File: config.mk
export PLATFORM = asap7
export DESIGN_NAME = pid_control_gen
export DESIGN_NICKNAME = d
export VERILOG_FILES = /design/src/rtl/pid_control_gen.sv
export SDC_FILE = /design/constraint.sdc
export NUM_CORES = 1
export LEC_CHECK = 0
export ABC_AREA = 1
export BUFFER_PORTS_ARGS = -buffer_cell BUFx2_ASAP7_75t_R
export CORE_ASPECT_RATIO = 1.4
export CORE_UTILIZATION = 55
export CORNER = BC
export DETAILED_ROUTE_END_ITERATION = 8
export PLACE_DENSITY = 0.76
export SLEW_MARGIN = 30
export SYNTH_ARGS = -nofsm -noshare
export SYNTH_HDL_FRONTEND = slang
export SYNTH_SLANG_ARGS = --single-unit
File: constraint.sdc
# times in ps, capacitances in fF
create_clock -name clk_in -period 670 [get_ports clk_in]
set_input_delay 134 -clock clk_in [delete_from_list [all_inputs] [get_ports clk_in]]
set_output_delay 134 -clock clk_in [all_outputs]
set_load 1 [all_outputs]
File: src/rtl/pid_control_gen.sv
// PID speed/turn controller for tracked-blob chasing and goalkeeping: errors, integrators and
// derivative-on-measurement at S0, products at S1, sum and saturation at S2 (latency 3).
module pid_control_gen #(
    parameter int DW      = 9,
    parameter int RW      = 7,
    parameter int GW      = 4,
    parameter int OW      = 9,
    parameter int SAT     = 255,
    parameter int IMAX    = 1023,
    parameter int ISHIFT  = 4,
    parameter int WIDTH   = 320,
    parameter int TIMEOUT = 2500000
) (
    input  logic                 clk_in,
    input  logic                 rst_in,
    input  logic                 ready_in,
    input  logic [DW-1:0]        cur_pos_x,
    input  logic [RW-1:0]        cur_rad,
    input  logic [RW-1:0]        goal_rad,
    input  logic [1:0]           mode,
    input  logic [GW-1:0]        ksp,
    input  logic [GW-1:0]        ksi,
    input  logic [GW-1:0]        ksd,
    input  logic [GW-1:0]        ktp,
    input  logic [GW-1:0]        kti,
    input  logic [GW-1:0]        ktd,
    output logic                 out_valid,
    output logic signed [OW-1:0] speed,
    output logic signed [OW-1:0] turn,
    output logic [1:0]           sat_flags,
    output logic                 lost
);

    localparam int MW   = (DW > RW) ? DW : RW;
    localparam int EW   = MW + 2;
    localparam int IW   = $clog2(IMAX + 1) + 1;
    localparam int OPW  = (EW > IW) ? EW : IW;
    localparam int IAW  = OPW + 1;
    localparam int PW   = OPW + GW + 1;
    localparam int SUMA = OW + GW + DW + 4;
    localparam int SUMW = (SUMA > PW + 2) ? SUMA : PW + 2;
    localparam int CW   = $clog2(TIMEOUT + 1);

    localparam logic [DW-1:0]          XSET   = DW'(WIDTH >> 1);
    localparam logic signed [IAW-1:0]  IMAX_P = IAW'(IMAX);
    localparam logic signed [IAW-1:0]  IMAX_N = -IMAX_P;
    localparam logic signed [SUMW-1:0] SAT_P  = SUMW'(SAT);
    localparam logic signed [SUMW-1:0] SAT_N  = -SAT_P;

    function automatic logic signed [OPW-1:0] clamp_integ(input logic signed [IAW-1:0] v);
        if (v > IMAX_P) return IMAX_P[OPW-1:0];
        if (v < IMAX_N) return IMAX_N[OPW-1:0];
        return v[OPW-1:0];
    endfunction

    // Returns {clamped, value}.
    function automatic logic [OW:0] sat_out(input logic signed [SUMW-1:0] v);
        if (v > SAT_P) return {1'b1, SAT_P[OW-1:0]};
        if (v < SAT_N) return {1'b1, SAT_N[OW-1:0]};
        return {1'b0, v[OW-1:0]};
    endfunction

    function automatic logic signed [PW-1:0] mul(input logic signed [OPW-1:0] a,
                                                 input logic [GW-1:0]         k);
        return PW'(a) * PW'($signed({1'b0, k}));
    endfunction

    logic [CW-1:0]         cnt_q, cnt_d;
    logic [DW-1:0]         prev_x_q, prev_x_d;
    logic [RW-1:0]         prev_r_q, prev_r_d;
    logic                  first_q, first_d;
    logic signed [OPW-1:0] ix_q, ix_d, ir_q, ir_d;
    logic [1:0]            mode_q, mode_d;
    logic                  lost_q, lost_d;

    logic                  mode_chg, first_eff, idle, chase, gkeep, to_evt;
    logic signed [OPW-1:0] ex_c, er_c, dx_c, dr_c, ix_base, ir_base, ix_new, ir_new;

    logic                  vld_p0_d, vld_p0_q;
    logic signed [OPW-1:0] se_d, si_d, sd_d, te_d, ti_d, td_d;
    logic signed [OPW-1:0] se_p0_q, si_p0_q, sd_p0_q, te_p0_q, ti_p0_q, td_p0_q;
    logic [GW-1:0]         ksp_p0_q, ksi_p0_q, ksd_p0_q, ktp_p0_q, kti_p0_q, ktd_p0_q;

    logic                  vld_p1_q;
    logic signed [PW-1:0]  sp_d, si_full, si_sh_d, sd_d1, tp_d, ti_full, ti_sh_d, td_d1;
    logic signed [PW-1:0]  sp_p1_q, si_p1_q, sd_p1_q, tp_p1_q, ti_p1_q, td_p1_q;

    logic signed [SUMW-1:0] spd_sum, trn_sum;
    logic signed [OW-1:0]   spd_sat, trn_sat;
    logic                   spd_flag, trn_flag;

    // ---- S0: errors, derivative on measurement, integrators, timeout ----
    always_comb begin
        mode_chg  = (mode != mode_q);
        first_eff = first_q | mode_chg;
        idle      = ~mode[1];
        chase     = (mode == 2'd2);
        gkeep     = (mode == 2'd3);

        ex_c = OPW'($signed({1'b0, XSET})) - OPW'($signed({1'b0, cur_pos_x}));
        er_c = OPW'($signed({1'b0, goal_rad})) - OPW'($signed({1'b0, cur_rad}));
        dx_c = first_eff ? '0
                         : OPW'($signed({1'b0, prev_x_q})) - OPW'($signed({1'b0, cur_pos_x}));
        dr_c = first_eff ? '0
                         : OPW'($signed({1'b0, prev_r_q})) - OPW'($signed({1'b0, cur_rad}));

        ix_base = mode_chg ? '0 : ix_q;
        ir_base = mode_chg ? '0 : ir_q;
        ix_new  = idle ? '0 : clamp_integ(IAW'(ix_base) + IAW'(ex_c));
        ir_new  = idle ? '0 : clamp_integ(IAW'(ir_base) + IAW'(er_c));

        // A sample arriving on the timeout cycle pre-empts the lost event.
        to_evt = ~ready_in & (cnt_q == CW'(TIMEOUT - 1));
        if (ready_in)                    cnt_d = '0;
        else if (cnt_q == CW'(TIMEOUT))  cnt_d = cnt_q;
        else                             cnt_d = cnt_q + CW'(1);

        prev_x_d = prev_x_q;
        prev_r_d = prev_r_q;
        first_d  = first_q;
        ix_d     = ix_q;
        ir_d     = ir_q;
        mode_d   = mode_q;
        lost_d   = lost_q;
        if (ready_in) begin
            prev_x_d = cur_pos_x;
            prev_r_d = cur_rad;
            first_d  = 1'b0;
            ix_d     = ix_new;
            ir_d     = ir_new;
            mode_d   = mode;
            lost_d   = 1'b0;
        end else if (to_evt) begin
            ix_d    = '0;
            ir_d    = '0;
            first_d = 1'b1;
            lost_d  = 1'b1;
        end

        // Idle samples and the lost event carry all-zero operands, so they yield 0/0, no flags.
        vld_p0_d = ready_in | to_evt;
        se_d = '0;
        si_d = '0;
        sd_d = '0;
        te_d = '0;
        ti_d = '0;
        td_d = '0;
        if (ready_in && chase) begin
            se_d = er_c;
            si_d = ir_new;
            sd_d = dr_c;
            te_d = ex_c;
            ti_d = ix_new;
            td_d = dx_c;
        end else if (ready_in && gkeep) begin
            se_d = ex_c;
            si_d = ix_new;
            sd_d = dx_c;
        end
    end

    always_ff @(posedge clk_in) begin
        if (rst_in) begin
            cnt_q     <= '0;
            prev_x_q  <= '0;
            prev_r_q  <= '0;
            first_q   <= 1'b1;
            ix_q      <= '0;
            ir_q      <= '0;
            mode_q    <= '0;
            lost_q    <= 1'b0;
            vld_p0_q  <= 1'b0;
            vld_p1_q  <= 1'b0;
            out_valid <= 1'b0;
            speed     <= '0;
            turn      <= '0;
            sat_flags <= '0;
        end else begin
            cnt_q     <= cnt_d;
            prev_x_q  <= prev_x_d;
            prev_r_q  <= prev_r_d;
            first_q   <= first_d;
            ix_q      <= ix_d;
            ir_q      <= ir_d;
            mode_q    <= mode_d;
            lost_q    <= lost_d;
            vld_p0_q  <= vld_p0_d;
            vld_p1_q  <= vld_p0_q;
            out_valid <= vld_p1_q;
            if (vld_p1_q) begin
                speed     <= spd_sat;
                turn      <= trn_sat;
                sat_flags <= {spd_flag, trn_flag};
            end
        end
    end

    assign lost = lost_q;

    // ---- S1: full-width signed products ----
    always_comb begin
        sp_d    = mul(se_p0_q, ksp_p0_q);
        si_full = mul(si_p0_q, ksi_p0_q);
        si_sh_d = si_full >>> ISHIFT;
        sd_d1   = mul(sd_p0_q, ksd_p0_q);
        tp_d    = mul(te_p0_q, ktp_p0_q);
        ti_full = mul(ti_p0_q, kti_p0_q);
        ti_sh_d = ti_full >>> ISHIFT;
        td_d1   = mul(td_p0_q, ktd_p0_q);
    end

    // ---- S2: wide sums and output saturation ----
    always_comb begin
        spd_sum = SUMW'(sp_p1_q) + SUMW'(si_p1_q) + SUMW'(sd_p1_q);
        trn_sum = SUMW'(tp_p1_q) + SUMW'(ti_p1_q) + SUMW'(td_p1_q);
        {spd_flag, spd_sat} = sat_out(spd_sum);
        {trn_flag, trn_sat} = sat_out(trn_sum);
    end

    always_ff @(posedge clk_in) begin
        if (vld_p0_d) begin
            se_p0_q  <= se_d;
            si_p0_q  <= si_d;
            sd_p0_q  <= sd_d;
            te_p0_q  <= te_d;
            ti_p0_q  <= ti_d;
            td_p0_q  <= td_d;
            ksp_p0_q <= ksp;
            ksi_p0_q <= ksi;
            ksd_p0_q <= ksd;
            ktp_p0_q <= ktp;
            kti_p0_q <= kti;
            ktd_p0_q <= ktd;
        end
        if (vld_p0_q) begin
            sp_p1_q <= sp_d;
            si_p1_q <= si_sh_d;
            sd_p1_q <= sd_d1;
            tp_p1_q <= tp_d;
            ti_p1_q <= ti_sh_d;
            td_p1_q <= td_d1;
        end
    end

endmodule

# Word level (Yosys, flattened, before mapping)
# Cells that the tools add are included.
dict set report totals {
  rom_bits 0
  latchBits 0
  reg_bits 264
  mem_count 0
  output_inout_bits 22
  ram_bits 0
}
dict set report classes {
  n_eq_ne 5
  order_cmp 8
  n_bitwise 4
  mux 45
  shift 0
  add_sub_neg 11
  div_mod_pow 0
  n_reduce_logical 4
  multipliers 6
}
# op count
set ops {}
lappend ops {{$mux W11} 23}
lappend ops {{$mul A11 B5 Y16} 5}
lappend ops {{$mux W10} 8}
lappend ops {{$eq A22 B22 Y1 const B} 2}
lappend ops {{$add A17 B16 Y18} 2}
lappend ops {{$gt A18 B9 Y1 const B} 2}
lappend ops {{$lt A18 B9 Y1 const B} 2}
lappend ops {{$add A16 B12 Y17} 2}
lappend ops {{$gt A12 B11 Y1 const B} 2}
lappend ops {{$lt A12 B11 Y1 const B} 2}
lappend ops {{$add A22 B1 Y22 const B} 1}
lappend ops {{$sub A7 B7 Y8} 2}
lappend ops {{$mul A10 B5 Y15} 1}
lappend ops {{$mux W1} 14}
lappend ops {{$add A11 B10 Y12} 1}
lappend ops {{$add A11 B8 Y12} 1}
lappend ops {{$sub A8 B9 Y10 const A} 1}
lappend ops {{$sub A9 B9 Y10} 1}
lappend ops {{$eq A2 B2 Y1 const B} 2}
lappend ops {{$logic_and A1 B1 Y1} 2}
lappend ops {{$ne A2 B2 Y1} 1}
lappend ops {{$or A1 B1 Y1} 2}
lappend ops {{$reduce_bool A2 Y1} 1}
lappend ops {{$reduce_or A2 Y1} 1}
lappend ops {{2 further kinds} 2}

# Longest topological paths before layout
# Gate-level depths: netlist (run 1).
dict set report depth {
  depth_word 11
  depth_mapped 23
  mapped_depth_nobuf 23
}

# Least setup slack after synthesis (run 1)
# OpenSTA, ideal clock, no wires.
dict set report synth_timing {
  path_type {input to register}
  start {in cur_rad[0]}
  end {reg ir_q[5]}
  stages 21
  setup_slack_ps 134.4
  arrival_time_ps 524.0
  cell_sequence {BUFx2 NAND2x1 INVx1 FAx1 INVx1 FAx1 MAJx2 OAI21x1 NOR2x1 NAND2x1 NAND2x1 AOI21x1 NOR2x1 AO21x1 FAx1 NOR2x1 AND2x2 INVx1 OAI21x1 NAND2x1 AOI21x1}
}
dict set report synth_via {
  elab_chain_len 9
  word_cells_on_any_way 12
}
# item line
set synth_lines {}
lappend synth_lines {{start, declared} 18} ;# input logic [RW-1:0] cur_rad,
lappend synth_lines {{$sub A7 B7 Y8 (*)} 101} ;# er_c = OPW'($signed({1'b0, goal_rad})) - OPW'($signed({1'b0, cur_rad}));
lappend synth_lines {{$add A11 B8 Y12 (*)} 110} ;# ir_new = idle ? '0 : clamp_integ(IAW'(ir_base) + IAW'(er_c));
lappend synth_lines {{$lt A12 B11 Y1} 52} ;# if (v < IMAX_N) return IMAX_N[OPW-1:0];
lappend synth_lines {{$mux W1 (2 in series)} 52}
lappend synth_lines {{$mux W11} 53} ;# return v[OPW-1:0];
lappend synth_lines {{$mux W11 (*)} 52}
lappend synth_lines {{$mux W11 (*)} 110}
lappend synth_lines {{$mux W11 (*)} 125} ;# if (ready_in) begin
lappend synth_lines {{end signal, assigned} 184} ;# ir_q <= ir_d;
lappend synth_lines {{end, declared} 72} ;# logic signed [OPW-1:0] ix_q, ix_d, ir_q, ir_d;
# Every way passes the cells marked *; elsewhere a longest branch is shown, timed or not. The select of a mux whose other input is x is not followed.
# A chain may end at the register's enable or synchronous reset.

# Worst setup path in the final report (run 1)
dict set report layout_timing {
  start {in mode[1]}
  end {reg ir_q[6]}
}
dict set report layout_via {
  elab_chain_len 10
  word_cells_on_any_way 13
}
# item line
set layout_lines {}
lappend layout_lines {{start, declared} 20} ;# input logic [1:0] mode,
lappend layout_lines {{$ne A2 B2 Y1} 94} ;# mode_chg = (mode != mode_q);
lappend layout_lines {{$mux W11} 108} ;# ir_base = mode_chg ? '0 : ir_q;
lappend layout_lines {{$add A11 B8 Y12} 110}
lappend layout_lines {{$lt A12 B11 Y1} 52}
lappend layout_lines {{$mux W1 (2 in series)} 52}
lappend layout_lines {{$mux W11} 53}
lappend layout_lines {{$mux W11} 52}
lappend layout_lines {{$mux W11 (*)} 110}
lappend layout_lines {{$mux W11 (*)} 125}
# Marks and branches as above.

==> results by group, run 1 <==
Pwr
  – VDD IR max: 2.561 mV
  – Post-route total power: 0.002173 W
  – Static leakage power: 221.6 nW
  – Power density over cell area: 6522 nW/um^2

Global routing
  – First-pass GRT wire length: 9.583 mm
  – Total grt overflow: 0
  – Largest net degree at the start of global routing: 54
  – Number of global-route vias before repair: 20254
  – Total track usage: 10.52%

Worst setup path
  – CP Capture Type: flop
  – WP data arrival: 571 ps
  – Crit-path leading delay family: simple AND/OR/NAND/NOR gates
  – CP Launch Type: input pin
  – CP Data Required Time: 728 ps
  – WP buf/inv: 3
  – Worst path cell trace: BUFx2 > XOR2x2 > NAND2x2 > BUFx3 > OR3x1 > FAx1 > MAJx2 > OAI21x1 > NOR2x1 > NAND2x1 > NAND2x1 > AOI21x1 > NOR2x1 > AO21x1 > FAx1 > NOR2x1 > AND2x2 > INVx1 > OAI21x1 > NAND2x1 > AOI21x1
  – Worst Path Max Fanout: 15
  – Kind of critical path: input pin to flop
  – Crit-path max cell delay: 53 ps
  – Crit-path slowest cell: FAx1

Die
  – Core Rows: 105
  – Chip height: 30.67 um
  – I/O pins: 74
  – Die W: 22.48 um
  – Starting Density: 55.79%
  – Die ar.: 689.3 sq um
  – Core ar.: 578.7 sq um

Synthesis
  – Synth Register Bits: 251
  – Ys async rst share: 0%
  – Syn nets: 2999
  – YS warnings: 1
  – Synth Instances: 2779
  – Mean Syn Cell Area: 0.1162 sq um
  – Main flop type after synthesis: DFFHQNx1
  – Yosys cell types: 47
  – Syn Std Cell Area: 322.9 sq um
  – Register area share after synthesis: 22.67%

Timing
  – Worst slew margin: 33.59%
  – Final-report max-slew violation count: 0
  – TNS Setup: 0 ps
  – RSZ-0062 raised after global routing: no
  – Final hold vios: 0
  – Fmax: 1948 MHz
  – Worst-Margin Slew: 212.5 ps
  – Minimum clock period: 513.3 ps
  – Clk_skew: 7.812 ps
  – # setup viols final: 0
  – Tcrit/Tclk final: 76.61%

Cells and area
  – Synth-to-Final Area Change: 3.170%
  – Layout Nets: 2990
  – Finished Core Util: 57.56%
  – Diode count: 0
  – Share of post-route cells with drive strength above 1: 24.40%

Status
  – Status: finished, final reports clean

Detailed routing
  – Vias post-DR: 20559
  – DRC violations left: 0
  – 1st-iter DRT viols: 369
  – TritonRoute pass-1 iters: 6
  – Final wirelength: 5.928 mm
  – Wire per inst: 1.983 um
  – DR vias/cell: 6.878
  – Antenna viol nets, final: 0

Clock network
  – CTS-repair resized insts: 0
  – CTS Buffer Depth: 3
  – CTS Hold Bufs: 0
  – Worst-Skew Late Latency: 68 ps
  – CTS Buf Count: 15
  – Clock sinks: 251
  – CTS tree: done
  – Root Buffer: BUFx8
  – CTS HTree Levels: 1
  – Clock slew at reported path FFs: 14 ps
  – Setup repair bufs after CTS: 0

Placed design
  – Placed wire-length estimate: 5.037 mm
  – IO buf count: 73
  – Gpl congestion: 0.5907

Run
  – Maxcap violations: 0

Worst hold path
  – HP Class: flop to flop
## cell usage in the layout, fill, tap and decap left out, types with 10 or more instances in the layout
cell        n
AND2x2    138
AO22x1     28
BUFx3      10
AOI22x1    10
BUFx2      74
AO21x1    175
FAx1      168
MAJx2      11
NOR2x2     17
OR4x1      12
OR2x2      32
AO32x1     24
INVx1     503
AO221x1    12
OAI21x1    76
OAI22x1    16
AOI21x1   109
NOR2x1    454
XNOR2x2    46
NAND3x1    17
AND3x1     51
DFFHQNx1  250
NAND2x1   178
NAND2x2    12
BUFx16f    12
XOR2x2    176
OA21x2     96
## stage by stage
| step | hold WS, ps | instances | area (sq um) | worst slack [ps] |
|---|---|---|---|---|
| after floorplan | 34.47 | 2779 | 322.9 | 134.4 |
| after global placement | 35.51 | 2963 | 327.1 | 97.15 |
| after detailed placement | 35.71 | 2963 | 327.1 | 91.14 |
| after CTS | 36.04 | 2989 | 333.1 | 164.2 |
| after global routing | 36.94 | 2989 | 333.1 | 144.9 |
| final | 36.19 | 2989 | 333.1 | 156.7 |
## path summary, 6_finish.rpt
check	start	to	slack, ps	depth (start not counted)
max	mode[1]	ir_q[6]$_SDFFE_PP0P_	157	21
min	td_p1_q[2]$_DFFE_PP_	td_p1_q[2]$_DFFE_PP_	36	1
max reg2reg	ksp_p0_q[2]$_DFFE_PP_	sp_p1_q[12]$_DFFE_PP_	172	22
min reg2reg	td_p1_q[2]$_DFFE_PP_	td_p1_q[2]$_DFFE_PP_	36	1
## power by group
group | switching, W | internal [W] | leakage (nW)
Sequential | 0.0000750 | 0.000655 | 40.5
Clock | 0.000221 | 0.000216 | 5.56
Combinational | 0.000549 | 0.000456 | 176
## sequential cells by signal (all words and copies together) (netlist names), 14 cells and up
signal   cells
cnt_q       22
sd_p1_q     14
sp_p1_q     14
td_p1_q     14
tp_p1_q     14
## cell usage after synthesis (2+ instances only)
library cell / n / area [sq um]
OA22x2: 6 / 0.8748
AO22x2: 7 / 1.021
OR2x2: 32 / 2.799
AO32x1: 24 / 2.799
NOR3x1: 4 / 0.6415
OR5x1: 2 / 0.2333
OR4x1: 12 / 1.225
AO21x1: 175 / 15.31
FAx1: 168 / 34.29
AOI22x1: 10 / 1.458
OR3x1: 6 / 0.5249
NOR2x2: 16 / 2.333
BUFx3: 2 / 0.1750
INVx1: 505 / 22.09
MAJx2: 11 / 1.443
AND3x1: 51 / 4.461
XOR2x2: 176 / 28.23
NOR2x1: 455 / 39.80
AO221x1: 12 / 1.750
BUFx6f: 3 / 0.4374
INVx2: 7 / 0.4082
DFFHQNx1: 251 / 73.19
NAND2x1: 178 / 15.57
AND2x2: 138 / 12.07
XNOR2x2: 46 / 7.377
AND4x1: 2 / 0.2041
AO22x1: 28 / 3.674
NAND3x1: 17 / 2.726
AND5x1: 2 / 0.2333
OAI21x1: 76 / 8.865
BUFx2: 104 / 7.582
INVx3: 4 / 0.2916
OA21x2: 96 / 9.798
NAND2x2: 12 / 1.750
AOI21x1: 109 / 12.71
OA211x2: 6 / 0.6998
OAI22x1: 16 / 2.333
## per-layer routing
layer  vias to the layer above  routed length [um]  global-route usage, %
M1                        8216                   -                      -
M2                       11509                2002                  21.70
M3                         746                3372                  25.42
M4                          88                 417                  1.270
M5                           0                 135                  1.786
M6                           0                   0                      0
M7                           -                   0                      0
## cell families (layout without fill, tap and decap cells)
logic type | Yosys count | after routing | share of synthesized area (%)
compound gates | 569 | 569 | 19.20
xor+xnor | 223 | 223 | 11.08
fa+ha+maj | 179 | 179 | 11.07
buf+inv | 627 | 627 | 9.673
flops | 251 | 251 | 22.67
simple gates | 930 | 930 | 26.31
## area by class of cell
cell class	instances	area (sq um)
flip-flops and latches	251	73.21
inverters	517	22.96
clock buffers	20	5.030
multi-input cells	1901	218.5
repair buffers	84	6.342
fillers	2972	245.6
well taps	210	6.124
clock inverters	6	0.9331
Power figures use the tool's default switching activity.
==> run 2: changes to the inputs <==
clock period = 530 ps   (was 670 ps; I/O delays follow)
==> run 2 against run 1 <==
  * Setup slack worse by 97 ps
  * Largest cell class unchanged
  * Flip-flop and latch count did not move
  * Clock power grew 34%
  * Routed wire length rose by 2.1%
  * Worst hold slack worse by 0.14 ps
  * Largest power group unchanged
  * Clock-buffer cell count is the same
  * Critical path depth shrank 4
  * First-iteration DRC count up 17%
  * Power rose by 28%
  * Clock skew shrank 0.067 ps
  * Final area increased by 0.67%
  * Non-clock buffer count grew 19
==> results by group, run 2 (synthesized netlist as in run 1, its figures left out) <==
Status
  – Status: finished, final reports clean

Pwr
  – VDD IR max: 3.781 mV (+48%)
  – Power density over cell area: 8308 nW/um^2 (+27%)
  – Post-route total power: 0.002786 W (+28%)
  – Switching Fraction: 38.43% (-0.44 points)
  – Switch Pwr: 0.001071 W (+27%)
  – Clock Power Share: 21.0% (+0.9 points)
  – Pint: 0.001715 W (+29%)
  – Combinational share of power: 46.1% (-0.2 points)
  – Seq pwr share: 32.9% (-0.7 points)
  – Static leakage power: 223.7 nW (+0.96%)

Placed design
  – IO buf count: 73 (unchanged)
  – Placed insts: 2982 (+0.64%)
  – Gpl congestion: 0.5997 (+1.5%)
  – Placed wire-length estimate: 5.118 mm (+1.6%)

Worst setup path
  – FF-to-FF Start: ktp_p0_q[2]$_DFFE_PP_
  – WP data arrival: 532 ps (-39 ps)
  – CP Data Required Time: 592 ps (-136 ps)
  – Reg2Reg Depth: 17 (-23%)
  – Crit-path slowest cell: FAx1
  – CP endpoint: tp_p1_q[12]$_DFFE_PP_
  – Most used cell, CP: FAx1
  – Worst path cell trace: NOR2x1 > XOR2x2 > FAx1 > INVx1 > FAx1 > NOR2x1 > AO21x1 > OA22x2 > FAx1 > INVx1 > MAJx2 > MAJx2 > NAND2x1 > AO22x1 > OAI21x1 > AO21x1 > OA21x2
  – Kind of critical path: flop to flop
  – Worst Path Max Fanout: 11 (-4)
  – Crit. Startpoint: ktp_p0_q[2]$_DFFE_PP_
  – CP Launch Type: flop
  – CP Capture Type: flop
  – Crit-path max cell delay: 76 ps (+24 ps)
  – R2R setup slack: 60 ps (-112 ps)
  – R2R Path End: tp_p1_q[12]$_DFFE_PP_

Clock network
  – Clock sinks: 251 (unchanged)
  – CTS Buf Count: 15 (unchanged)
  – CTS Buffer Depth: 3 (unchanged)
  – Worst-Skew Late Latency: 67 ps (about the same)
  – CTS tree: done
  – CTS Hold Bufs: 0 (unchanged)
  – Root Buffer: BUFx8
  – Clock slew at reported path FFs: 15 ps (about the same)
  – Setup repair bufs after CTS: 0 (unchanged)
  – CTS HTree Levels: 1 (unchanged)
  – CTS-repair resized insts: 0 (unchanged)

Die
  – Die W: 22.48 um (unchanged)
  – I/O pins: 74 (unchanged)
  – Chip height: 30.67 um (unchanged)
  – Core Rows: 105 (unchanged)
  – Core ar.: 578.7 sq um (unchanged)
  – Die ar.: 689.3 sq um (unchanged)
  – Starting Density: 55.79% (unchanged)

Timing
  – RSZ-0062 raised after global routing: no
  – # setup viols final: 0 (unchanged)
  – Worst-Margin Slew: 218.4 ps (+5.922 ps)
  – Clk_skew: 7.745 ps (-0.06658 ps)
  – Fmax: 2128 MHz
  – TNS Setup: 0 ps (unchanged)
  – Final-report max-slew violation count: 0 (unchanged)
  – Minimum clock period: 470.0 ps
  – Tcrit/Tclk final: 88.68%
  – Final hold vios: 0 (unchanged)
  – Worst slew margin: 31.74% (-1.9 points)

Cells and area
  – Non-filler cells, final: 3008 (+0.64%)
  – Fillers: 3013 (+1.4%)
  – Share of post-route cells with drive strength above 1: 24.91% (+0.51 points)
  – Max reg flops: 22 (unchanged)
  – Commonest non-fill, non-tap cells in the layout: 503 x INVx1, 454 x NOR2x1, 250 x DFFHQNx1, 178 x NAND2x1, 176 x XOR2x2
  – Top reg by flops: cnt_q
  – Diode count: 0 (unchanged)
  – Layout Nets: 3009 (+0.64%)
  – Commonest non-fill, non-tap cell in the layout: INVx1
  – Synth-to-Final Area Change: 3.856%

Global routing
  – Largest net degree at the start of global routing: 88 (+63%)
  – First-pass GRT wire length: 9.850 mm (+2.8%)
  – Number of global-route vias before repair: 20518 (+1.3%)
  – Total grt overflow: 0 (unchanged)
  – Total track usage: 10.79% (+0.27 points)

Worst hold path
  – HP Class: flop to flop

Detailed routing
  – TritonRoute pass-1 iters: 6 (unchanged)
  – M4 wire length: 423 um (+1.4%)
  – Final wirelength: 6.055 mm (+2.1%)
  – Antenna viol nets, final: 0 (unchanged)
  – M2 wire length: 2.049 mm (+2.3%)
  – DRC violations left: 0 (unchanged)
  – Vias post-DR: 20922 (+1.8%)
  – DR vias/cell: 6.955 (+1.1%)
  – Routed wl M3: 3.383 mm (+0.33%)
  – Wire per inst: 2.013 um (+1.5%)
  – 1st-iter DRT viols: 433 (+17%)

Run
  – Maxcap violations: 0 (unchanged)
run 2: worst min path at each step:
stage,startpoint,endpoint,cells past startpoint
after detailed placement,sd_p1_q[2]$_DFFE_PP_,sd_p1_q[2]$_DFFE_PP_,1
after floorplan,ti_p1_q[5]$_DFFE_PP_,ti_p1_q[5]$_DFFE_PP_,1
after global routing,td_p1_q[10]$_DFFE_PP_,td_p1_q[10]$_DFFE_PP_,1
after CTS,sd_p1_q[2]$_DFFE_PP_,sd_p1_q[2]$_DFFE_PP_,1
final,td_p1_q[9]$_DFFE_PP_,td_p1_q[9]$_DFFE_PP_,1
after global placement,td_p1_q[6]$_DFFE_PP_,td_p1_q[6]$_DFFE_PP_,1
run 2: power groups by stage:
| stage | Clock [W] | Sequential (W) | Combinational, W |
|---|---|---|---|
| after floorplan | 0 | 0.000900 | 0.00121 |
| after global placement | 0 | 0.000939 | 0.00127 |
| after detailed placement | 0 | 0.000940 | 0.00129 |
| after CTS | 0.000589 | 0.000918 | 0.00129 |
| after global routing | 0.000607 | 0.000921 | 0.00135 |
| final | 0.000585 | 0.000917 | 0.00128 |
run 2: cell type report:
type	count	area [sq um]	share of cell area, %
Clock inverter	6	0.9477	0.2826
Multi-Input combinational cell	1901	218.5	65.16
Timing Repair Buffer	103	8.063	2.404
Inverter	517	22.96	6.848
Sequential cell	251	73.21	21.83
Clock buffer	20	5.511	1.644
Tap cell	210	6.124	1.826
run 2: routing by layer:
layer	global-route usage (%)	part of all wire, %
M6	0	0
M5	2.387	3.3
M3	25.45	56
M4	1.310	7.0
M7	0	0
M2	22.48	34
run 2: stage by stage:
stage / util [%] / hold slack [ps] / area [sq um] / setup WS [ps]
global route: 57.95 / 36.99 / 335.3 / 43.07
CTS: 57.95 / 35.91 / 335.3 / 62.23
detailed placement: 56.83 / 35.35 / 328.9 / 8.843
floorplan: - / 34.47 / 322.9 / 22.39
global placement: 56.83 / 35.65 / 328.9 / 11.77
finish: 57.95 / 36.05 / 335.3 / 59.99
run 2: critical path, delay by kind of cell (launching register included):
kind / cells / cell delay, ps
adder cells (fa/ha/maj): 5 / 180
buffers and inverters: 2 / 27
XOR/XNOR: 1 / 32
AO/OA/AOI/OAI: 6 / 99
flip-flops: 1 / 72
AND/OR/NAND/NOR: 3 / 51
